$ cat config.mk
export PLATFORM = asap7
export DESIGN_NAME = uart_tx_feeder
export DESIGN_NICKNAME = d
export VERILOG_FILES = /design/src/rtl/uart_tx_feeder.sv
export SDC_FILE = /design/constraint.sdc
export NUM_CORES = 1
export LEC_CHECK = 0
export BUFFER_PORTS_ARGS = -buffer_cell BUFx2_ASAP7_75t_R
export CORE_ASPECT_RATIO = 0.5
export CORE_MARGIN = 3
export CORE_UTILIZATION = 50
export CORNER = BC
export CTS_CLUSTER_DIAMETER = 10
export DETAILED_ROUTE_END_ITERATION = 8
export GPL_TIMING_DRIVEN = 0
export MAX_ROUTING_LAYER = M5
export PLACE_DENSITY = 0.73
export REMOVE_ABC_BUFFERS = 1
export SLEW_MARGIN = 40
export SYNTH_ARGS = -nofsm -noshare
export SYNTH_HDL_FRONTEND = slang
export SYNTH_SLANG_ARGS = --single-unit
$ cat constraint.sdc
# times in ps, capacitances in fF
create_clock -name clk -period 300 [get_ports clk]
set_input_delay 15 -clock clk [delete_from_list [all_inputs] [get_ports clk]]
set_output_delay 15 -clock clk [all_outputs]
set_load 5 [all_outputs]
$ cat src/rtl/uart_tx_feeder.sv
// uart_tx_feeder: byte FIFO plus a bus-master FSM that drains the FIFO into the uart
// peripheral. The FSM polls UART_STATUS (0x04). When the TX busy bit reads 0, it writes the
// head byte to UART_TXDATA (0x0C).
//
// Ports
//   clk, rst        system clock, synchronous active-high reset
//   en              1 = drain FIFO into the uart, 0 = hold (pushes still accepted)
//   push_i          queue wr_data_i this cycle
//   wr_data_i       byte to queue
//   clr_ovf_i       clear sticky overflow flag (a same-cycle overflow wins)
//   full_o          FIFO full
//   empty_o         FIFO empty
//   count_o         entries held, 0..DEPTH
//   ovf_o           sticky flag: push attempted while full
//   uart_waddr_o    uart register write address
//   uart_data_o     uart register write data, {24'h0, byte}
//   uart_sel_o      uart register byte select
//   uart_we_o       uart register write strobe, 1-cycle pulse
//   uart_raddr_o    uart register read address
//   uart_rd_o       uart register read strobe, 1-cycle pulse
//   uart_data_i     uart register read data, valid 1 cycle after uart_rd_o
module uart_tx_feeder #(
  parameter int unsigned DEPTH = 16,
  parameter int unsigned AW    = 4
) (
  input  logic          clk,
  input  logic          rst,
  input  logic          en,
  input  logic          push_i,
  input  logic [7:0]    wr_data_i,
  input  logic          clr_ovf_i,
  output logic          full_o,
  output logic          empty_o,
  output logic [AW:0]   count_o,
  output logic          ovf_o,
  output logic [7:0]    uart_waddr_o,
  output logic [31:0]   uart_data_o,
  output logic [3:0]    uart_sel_o,
  output logic          uart_we_o,
  output logic [7:0]    uart_raddr_o,
  output logic          uart_rd_o,
  input  logic [31:0]   uart_data_i
);

  localparam logic [7:0] UartStatusAddr = 8'h04;
  localparam logic [7:0] UartTxDataAddr = 8'h0C;

  typedef enum logic [3:0] {
    StIdle  = 4'b0001,
    StPoll  = 4'b0010,
    StWait  = 4'b0100,
    StWrite = 4'b1000
  } state_e;

  state_e state_q, state_d;

  logic [7:0]    mem_q [DEPTH];
  logic [AW-1:0] wr_ptr_q, rd_ptr_q;
  logic [AW:0]   count_q, count_d;
  logic          ovf_q;
  logic          push_ok, pop;

  // Only the busy bit of UART_STATUS is of interest.
  logic unused_rdata;
  assign unused_rdata = ^uart_data_i[31:1];

  assign full_o  = (count_q == (AW+1)'(DEPTH));
  assign empty_o = (count_q == '0);
  assign count_o = count_q;
  assign ovf_o   = ovf_q;

  // Full blocks a push even when the same cycle pops.
  assign push_ok = push_i & ~full_o;
  // WRITE is only ever entered with a non-empty FIFO, so the pop is always valid.
  assign pop     = (state_q == StWrite);

  always_comb begin
    count_d = count_q;
    case ({push_ok, pop})
      2'b10:   count_d = count_q + (AW+1)'(1);
      2'b01:   count_d = count_q - (AW+1)'(1);
      default: count_d = count_q;
    endcase
  end

  always_ff @(posedge clk) begin
    if (push_ok) begin
      mem_q[wr_ptr_q] <= wr_data_i;
    end
  end

  always_ff @(posedge clk) begin
    if (rst) begin
      wr_ptr_q <= '0;
      rd_ptr_q <= '0;
      count_q  <= '0;
      ovf_q    <= 1'b0;
    end else begin
      if (push_ok) wr_ptr_q <= wr_ptr_q + AW'(1);
      if (pop)     rd_ptr_q <= rd_ptr_q + AW'(1);
      count_q <= count_d;
      // Set has priority over clear.
      if (push_i && full_o) begin
        ovf_q <= 1'b1;
      end else if (clr_ovf_i) begin
        ovf_q <= 1'b0;
      end
    end
  end

  always_comb begin
    state_d = state_q;
    unique case (state_q)
      StIdle:  if (en && !empty_o) state_d = StPoll;
      StPoll:  state_d = StWait;
      StWait: begin
        if (!en) begin
          state_d = StIdle;
        end else if (uart_data_i[0]) begin
          state_d = StPoll;
        end else begin
          state_d = StWrite;
        end
      end
      StWrite: state_d = StIdle;
      default: state_d = StIdle;
    endcase
  end

  // Bus outputs are registered from the next state, so they line up with the state register.
  always_ff @(posedge clk) begin
    if (rst) begin
      state_q      <= StIdle;
      uart_rd_o    <= 1'b0;
      uart_raddr_o <= '0;
      uart_we_o    <= 1'b0;
      uart_waddr_o <= '0;
      uart_data_o  <= '0;
      uart_sel_o   <= '0;
    end else begin
      state_q      <= state_d;
      uart_rd_o    <= (state_d == StPoll);
      uart_raddr_o <= (state_d == StPoll) ? UartStatusAddr : 8'h00;
      uart_we_o    <= (state_d == StWrite);
      uart_waddr_o <= (state_d == StWrite) ? UartTxDataAddr : 8'h00;
      uart_data_o  <= (state_d == StWrite) ? {24'h0, mem_q[rd_ptr_q]} : 32'h0;
      uart_sel_o   <= (state_d == StWrite) ? 4'b0001 : 4'b0000;
    end
  end

endmodule

-- After elaboration in Yosys (flattened, before gate mapping)
Memories as Yosys holds them, arrays and structs flattened. A register that Yosys moved wholly into a read port is not among the register bits.
Index checks and enable logic that the tools add are counted.
- register bits after elaboration: 64
- bits in latches: 0
- RAM bits: 128
- bits in read-only memories: 0
- bits of input ports: 45
- output and inout port bits: 62
- logic and storage cells: 47
- memories kept: 1
- $add $sub $neg: 4
- multiply operators: 0
- div/mod/pow operators: 0
- magnitude comparators: 0
- eq/ne operators: 9
- shifts and indexed selects: 0
- mux-type cells: 12
- bitwise operators: 3
- reduce and logical (&&, ||, !) cells: 7
- memories (name ; depth ; width ; rd ports ; clocked after Yosys merged registers in ; write ports ; line ; source):
    mem_q ; 16 ; 8 ; 1 ; 1 ; 1 ; 57 ; logic [7:0] mem_q [DEPTH];
- operators with widths (kind ; count):
    2-to-1 mux 4 bit ; 4
    case mux 4 bit (3 select lines) ; 1
    case mux 5 bit (2 select lines) ; 1
    adder 4 x 1 -> 4 bit (second input constant) ; 2
    == test 4 x 2 -> 1 bit (second input constant) ; 2
    == test 4 bit (second input constant) ; 2
    adder 5 x 1 -> 5 bit (second input constant) ; 1
    == test 5 bit (second input constant) ; 1
    zero test 5 bit ; 1
    2-to-1 mux 1 bit ; 5
    subtractor 5 x 1 -> 5 bit (second input constant) ; 1
    == test 4 x 1 -> 1 bit (second input constant) ; 1
    == test 4 x 3 -> 1 bit (second input constant) ; 1
    nonzero test 2 bit ; 2
    2-to-1 mux 3 bit ; 1
    == test 2 x 1 -> 1 bit (second input constant) ; 1
    == test 2 bit (second input constant) ; 1
    logical AND 1 bit ; 2
    inverter 1 bit ; 2
    OR reduction 2 bit ; 1
    bitwise AND 1 bit ; 1
    zero test 1 bit ; 1

-- Depth between registers and ports, before layout
Gate-level depths: netlist (run 1).
- word-level depth: 8
- gate-level depth with buffers: 11
- gate-level depth less buffers: 10

-- Worst setup path after synthesis (run 1)
OpenSTA, ideal clock, no wires.
- path type: reg-to-reg
- start point: register uart_waddr_o[2] (netlist name)
- end point: register count_q[3], in the netlist count_o[3]
- library setup time: 15.0 ps
- arrival time: 263.2 ps
- data required time: 285.0 ps
- setup slack: 21.8 ps
- cell stages (with the launch flop): 11
- path buffers: 0
- clock period less this slack: 278.2 ps
- cell sequence: DFFHQNx1 > INVx1 > AND4x1 > AND2x2 > FAx1 > INVx1 > FAx1 > AND5x1 > AO22x1 > XNOR2x2 > AND2x2
- RTL lines (what ; line ; source):
    to (signal assigned) ; 101 ; count_q <= count_d;
    to (decl) ; 59 ; logic [AW:0] count_q, count_d;

-- Worst setup path in the final report (run 1)
- start point: register count_q[2], in the netlist count_o[2]
- end point: register count_q[3], in the netlist count_o[3]
- longest elaborated chain between the ends: 5
- elaborated cells between the ends (all ways): 9
- those cells by class: 2 x add/sub; 3 x eq/ne; 1 x mux; 2 x bitwise; 1 x reduce/logical
- ends and longest elaborated chain (what ; line ; source):
    == test 5 bit ; 67 ; assign full_o = (count_q == (AW+1)'(DEPTH));
    inverter 1 bit ; 73 ; assign push_ok = push_i & ~full_o;
    bitwise AND 1 bit ; 73 ;
    == test 2 x 1 -> 1 bit or == test 2 bit (tied branches) ; 79 ; case ({push_ok, pop})
    case mux 5 bit (2 select lines) or nonzero test 2 bit (tied branches) ; n/a ;
Parallel ways exist; a longest one is shown, timed or not.
A chain may end at the register's enable or synchronous reset.

==> reports/results.tsv, run 1 <==
metric	value	unit
layout_commonest_cell	DFFHQNx1	
syn_inst	857	
first_pass_iters	4	
m2Wirelength	885	um
tritoncts	built	
wl_m4	227	um
detail_route.iter0.violations	225	
ys_top_cells_by_area	DFFHQNx1, NAND2x1, OA211x2, NOR2x1, BUFx2	
power_density	18810	mW/mm2
rr_worst_depth	10	
path_max_fanout	9	
status	completed	
end_kind	flop	
fp.dieH	16.43	um
numCtsBuffers	17	
drv_cap	0	
routed_via_density	7.389	
synthFlopType	DFFHQNx1	
synth_largest_area_cell	DFFHQNx1	
rsz0062_at_grt	false	
antenna_cells	0	
hpwl	1397	um
synth_area_per_cell	0.1268	um2
final_area	116.0	um2
post-route-drc-count	0	
fin_crit	283.9	ps
max_slew_margin	0.5695	
ys_seq_area_frac	0.4131	
cp_top_family	simple AND/OR/NAND/NOR gates	
clkTransAtPathRegs	11	ps
clock.fmax	3523	MHz
start_util	0.5234	
clockRootBuffer	BUFx4	
wl_m3	1024	um
worstSetupPathDepth	10	
path_cells	AND4x2 > AO21x2 > AND2x2 > FAx1 > INVx1 > FAx1 > AND5x1 > AO22x1 > XNOR2x2 > AND2x2	
clkLatencyLatePin	63	ps
ys_ff_latch	154	
p_leak	0.07761	uW
crit_path_top_delay_cell	DFFHQNx1	
hold_viol_final	0	
h-tree-depth	4	
worstSetupPathType	reg2reg	
final-setup-viol-count	0	
final.setup_skew	3.501	ps
hp-class	in2reg	
max-vdd-ir-drop	6.108	mV
post-cts-setup-buffer-count	0	
io_pins	107	
synthArstFlopShare	0	
die_area	441.1	um2
drive_above_1_share	0.3371	
power	2181	uW
cp.required	354	ps
cts_buffer_depth	2	
placed_area	106.7	um2
final_antenna_net_count	0	
crit_path_start_kind	flop	
fp-row-count	37	
yosysTopAreaCellShare	0.4131	
syn_area	108.7	um2
path_buf_inv	1	
fin_crit_sh	0.9462	
arrival	338	ps
fin_nets	931	
wl_per_cell	2.267	um
die_w	26.85	um
grt_overflow	0	
yosysUniqueCellTypes	35	
syn2layout_area_growth	6.666	%
grt_util_all_layers	0.07715	
gp_congestion	0.5733	
final_cell_mix	DFFHQNx1, NAND2x1, INVx1	
grt_pass1_vias	6430	
yosysWarnings	1	
portBuffers	35	
dr_total_vias	7167	
clock-sinks	154	
wl	2199	um
min_path_cells	4	
grt_start_max_net_pins	39	
core	207.7	um2
grt_first_pass_wirelength	3366	um
worst_pin_slew	137.8	ps
max_stage_delay	46	ps
drv_slew	0	
## through the flow
stage | worst slack, ps | utilization | setup TNS, ps | cells | hold WS [ps]
6_report | 16.13 | 0.5583 | 0 | 970 | 3.767
5_1_grt | 7.265 | 0.5583 | 0 | 970 | 1.286
4_1_cts | 5.986 | 0.5582 | 0 | 970 | 1.085
3_5_place_dp | -51.60 | 0.5136 | -346.0 | 900 | 34.17
3_3_place_gp | -219.2 | 0.5088 | -2110 | 897 | 34.46
2_1_floorplan | -145.1 | - | -1466 | 788 | 16.31
## timing repair
action                                 4_1_cts  5_1_grt
hold buffers                                39        0
resized for setup                            2        1
setup endpoints to repair                    8        1
endpoints found under the hold margin      130        0
## power by group
group | internal, uW | switching, uW
sequential | 912 | 69.6
clock | 580 | 313
combinational | 173 | 134
## worst register-to-register path, stage by stage, from the launching register on
cell	delay, ps
DFFHQNx1	46
AND4x2	41
AO21x2	30
AND2x2	25
FAx1	18
INVx1	16
FAx1	22
AND5x1	25
AO22x1	19
XNOR2x2	21
AND2x2	14
## state kept, by name, summed over array words and instances, names as in the netlist
name and count:
count_o 5, mem_q 128, ovf_o 1, rd_ptr_q 4, state_q 3, uart_data_o 8, uart_waddr_o 1, wr_ptr_q 4
## synth_stat cells (13+ instances only)
master and n:
DFFHQNx1 154, NAND2x1 101, INVx1 95, BUFx2 84
NOR2x1 83, AO21x1 69, OA211x2 66, AND2x2 35
AO21x2 33, OA21x2 24, OA33x2 16, AND3x1 13
BUFx3 13
## logic make-up after synthesis
logic type / count (synthesis) / share of synthesized area
buffers and inverters: 204 / 0.1269
adder cells (fa/ha/maj): 2 / 0.003755
AND/OR/NAND/NOR: 265 / 0.2260
AO/OA/AOI/OAI: 225 / 0.2210
flip-flops: 154 / 0.4131
XOR/XNOR: 6 / 0.008852
other: 1 / 0.0004024
## layer usage
metal / track usage / part of all wire / vias up
M7: - / 0 / -
M2: 0.1311 / 0.40 / 3882
M6: - / 0 / 0
M4: 0.02627 / 0.10 / 73
M3: 0.1154 / 0.47 / 400
M5: 0.01494 / 0.028 / 0
M1: - / - / 2812
## worst paths after layout
check                  from  slack [ps]         endpoint
max              count_o[2]          16       count_o[3]
min          uart_data_i[0]           4  uart_waddr_o[2]
max reg2reg      count_o[2]          16       count_o[3]
min reg2reg    mem_q[13][1]          36     mem_q[13][1]
## cell type report
cell class | count | area [um2]
fill | 1005 | 91.74
multi-input combinational | 498 | 49.98
sequential | 154 | 44.95
timing repair buffer | 77 | 6.357
clock buffer | 26 | 6.007
inverter | 96 | 4.359
tap | 74 | 2.158
tie | 40 | 1.750
clock inverter | 5 | 0.3937
Note: power is estimated with default switching activity, not from simulation.
==> run 2: changes to the inputs <==
Settings changed: CORE_ASPECT_RATIO 0.5 to 1.5, CORE_MARGIN 3 to not set.
==> run 2 against run 1 <==
Against the previous run: clock power decreased by 8.0%; combinational power barely moved; non-clock buffer count rose by 1; sequential power about the same; count of clock-buffer cells in the layout rose by 1; final area grew 1.1%; sequential share of layout area is 0.40 points lower; die area down 36%; worst setup slack got worse by 2.9 ps; via count decreased by 1.6%; critical endpoint is now uart_data_o[1]; largest cell class unchanged.
==> reports/results.tsv, run 2 (synthesis gave the netlist of run 1 again) <==
metric	value	unit	change
status	completed		
drive_above_1_share	0.3385		+0.001476
grt_first_pass_wirelength	3237	um	-3.8%
post-route-drc-count	0		unchanged
gp_congestion	0.5669		-1.1%
r2r-end	uart_data_o[1]		
rr_worst_depth	7		-3
r2r_slack	13	ps	-3 ps
core	213.6	um2	+2.9%
fin_crit	286.8	ps	+2.900 ps
portBuffers	35		unchanged
routed_via_density	6.850		-7.3%
power_density	18010	mW/mm2	-4.2%
fin_crit_sh	0.9559		+0.009668
final_cell_mix	DFFHQNx1, NAND2x1, INVx1		
grt_util_all_layers	0.1191		+0.04198
r2r-start	rd_ptr_q[1]		
die_w	14.04	um	-48%
hpwl	1287	um	-7.9%
h-tree-depth	4		unchanged
io_pins	107		unchanged
clock-sinks	154		unchanged
grt_overflow	0		unchanged
numCtsBuffers	17		unchanged
clkTransAtPathRegs	12	ps	about the same
final.setup.tns	0	ps	unchanged
antenna_cells	0		unchanged
regMostFlops	mem_q		
holdWs	3.202	ps	-0.5650 ps
cts_buffer_depth	2		unchanged
worstSetupPathType	reg2reg		
hold_viol_final	0		unchanged
rsz0062_at_grt	false		
clockRootBuffer	BUFx4		
placed_area	108.4	um2	+1.6%
start_util	0.5089		-0.01454
fp.dieH	20.06	um	+22%
timing.critical_path.to	uart_data_o[1]		
wl_per_cell	2.007	um	-11%
fp-row-count	66		+78%
first_pass_iters	4		unchanged
final-setup-viol-count	0		unchanged
path_max_fanout	37		+28
final_area	117.2	um2	+1.1%
final_core_util	0.5485		-0.009775
p_leak	0.07700	uW	-0.79%
grt_start_max_net_pins	38		-2.6%
crit_path_start_kind	flop		
max_slew_margin	0.5471		-0.02241
syn2layout_area_growth	7.792	%	
largest_register_ff_count	128		unchanged
cp.required	359	ps	+5 ps
dr_total_vias	7055		-1.6%
end_kind	flop		
wl	2067	um	-6.0%
final_antenna_net_count	0		unchanged
drv_cap	0		unchanged
drv_slew	0		unchanged
fin_nets	932		+0.11%
grt_pass1_vias	6548		+1.8%
tritoncts	built		
final.setup_skew	5.302	ps	+1.801 ps
clkLatencyLatePin	64	ps	about the same
die_area	281.6	um2	-36%
layout_commonest_cell	DFFHQNx1		
max-vdd-ir-drop	5.478	mV	-10%
arrival	345	ps	+8 ps
cp-startpoint	rd_ptr_q[1]		
clock.fmax	3487	MHz	-1.0%
worst_pin_slew	144.9	ps	+7.170 ps
hp-class	in2reg		
detail_route.iter0.violations	155		-31%
-- run 2: worst min-delay path by stage --
stage	slack, ps	endpoint	startpoint	depth (start not counted)
5_1_grt	3	uart_waddr_o[2]	uart_data_i[0]	4
3_5_place_dp	36	mem_q[12][2]	mem_q[12][2]	1
6_report	3	uart_waddr_o[2]	uart_data_i[0]	4
3_3_place_gp	35	wr_ptr_q[0]	rst	3
2_1_floorplan	16	mem_q[13][1]	wr_data_i[1]	2
4_1_cts	1	uart_waddr_o[2]	uart_data_i[0]	4
-- run 2: power breakdown --
| part | switching [uW] | internal, uW | leakage (uW) |
|---|---|---|---|
| registers | 69.3 | 911 | 0.0223 |
| clock network | 312 | 510 | 0.00547 |
| logic | 134 | 173 | 0.0492 |
-- run 2: metal layers --
layer	wire length, um	global-route usage	up-vias
M1	-	-	2815
M2	777	0.1939	3873
M3	1094	0.2017	319
M4	157	0.02289	48
M5	38	0.02241	0
M6	0	-	0
M7	0	-	-
-- run 2: worst max-delay path: stages, from the launching register on --
cell,delay [ps]
DFFHQNx3,81
BUFx16f,33
BUFx16f,23
BUFx16f,22
OA211x2,36
OA33x2,29
AND2x2,14
AND2x2,13
-- run 2: layout make-up --
cell class / instances / area (um2)
multi-input cells: 498 / 49.98
fillers: 1120 / 96.45
clock inverters: 5 / 0.4666
well taps: 132 / 3.849
tie cells: 40 / 1.750
clock buffers: 27 / 5.395
inverters: 96 / 4.359
repair buffers: 78 / 6.430
flip-flops and latches: 154 / 44.95
-- run 2: metrics by stage --
stage / std cells / setup WS (ps) / total power [uW]
floorplan: 788 / -145.1 / 1259
global placement: 955 / -209.8 / 1295
detailed placement: 958 / -54.90 / 1297
CTS: 1030 / 5.103 / 2114
global route: 1030 / 8.209 / 2156
finish: 1030 / 13.23 / 2110
-- run 2: repair_timing --
action	CTS	global route
pin swaps	0	0
endpoints found under the setup margin	8	1
gates resized for setup	2	1
endpoints found under the hold margin	133	0
setup buffers	0	0
cloned	0	0
hold buffers	40	0
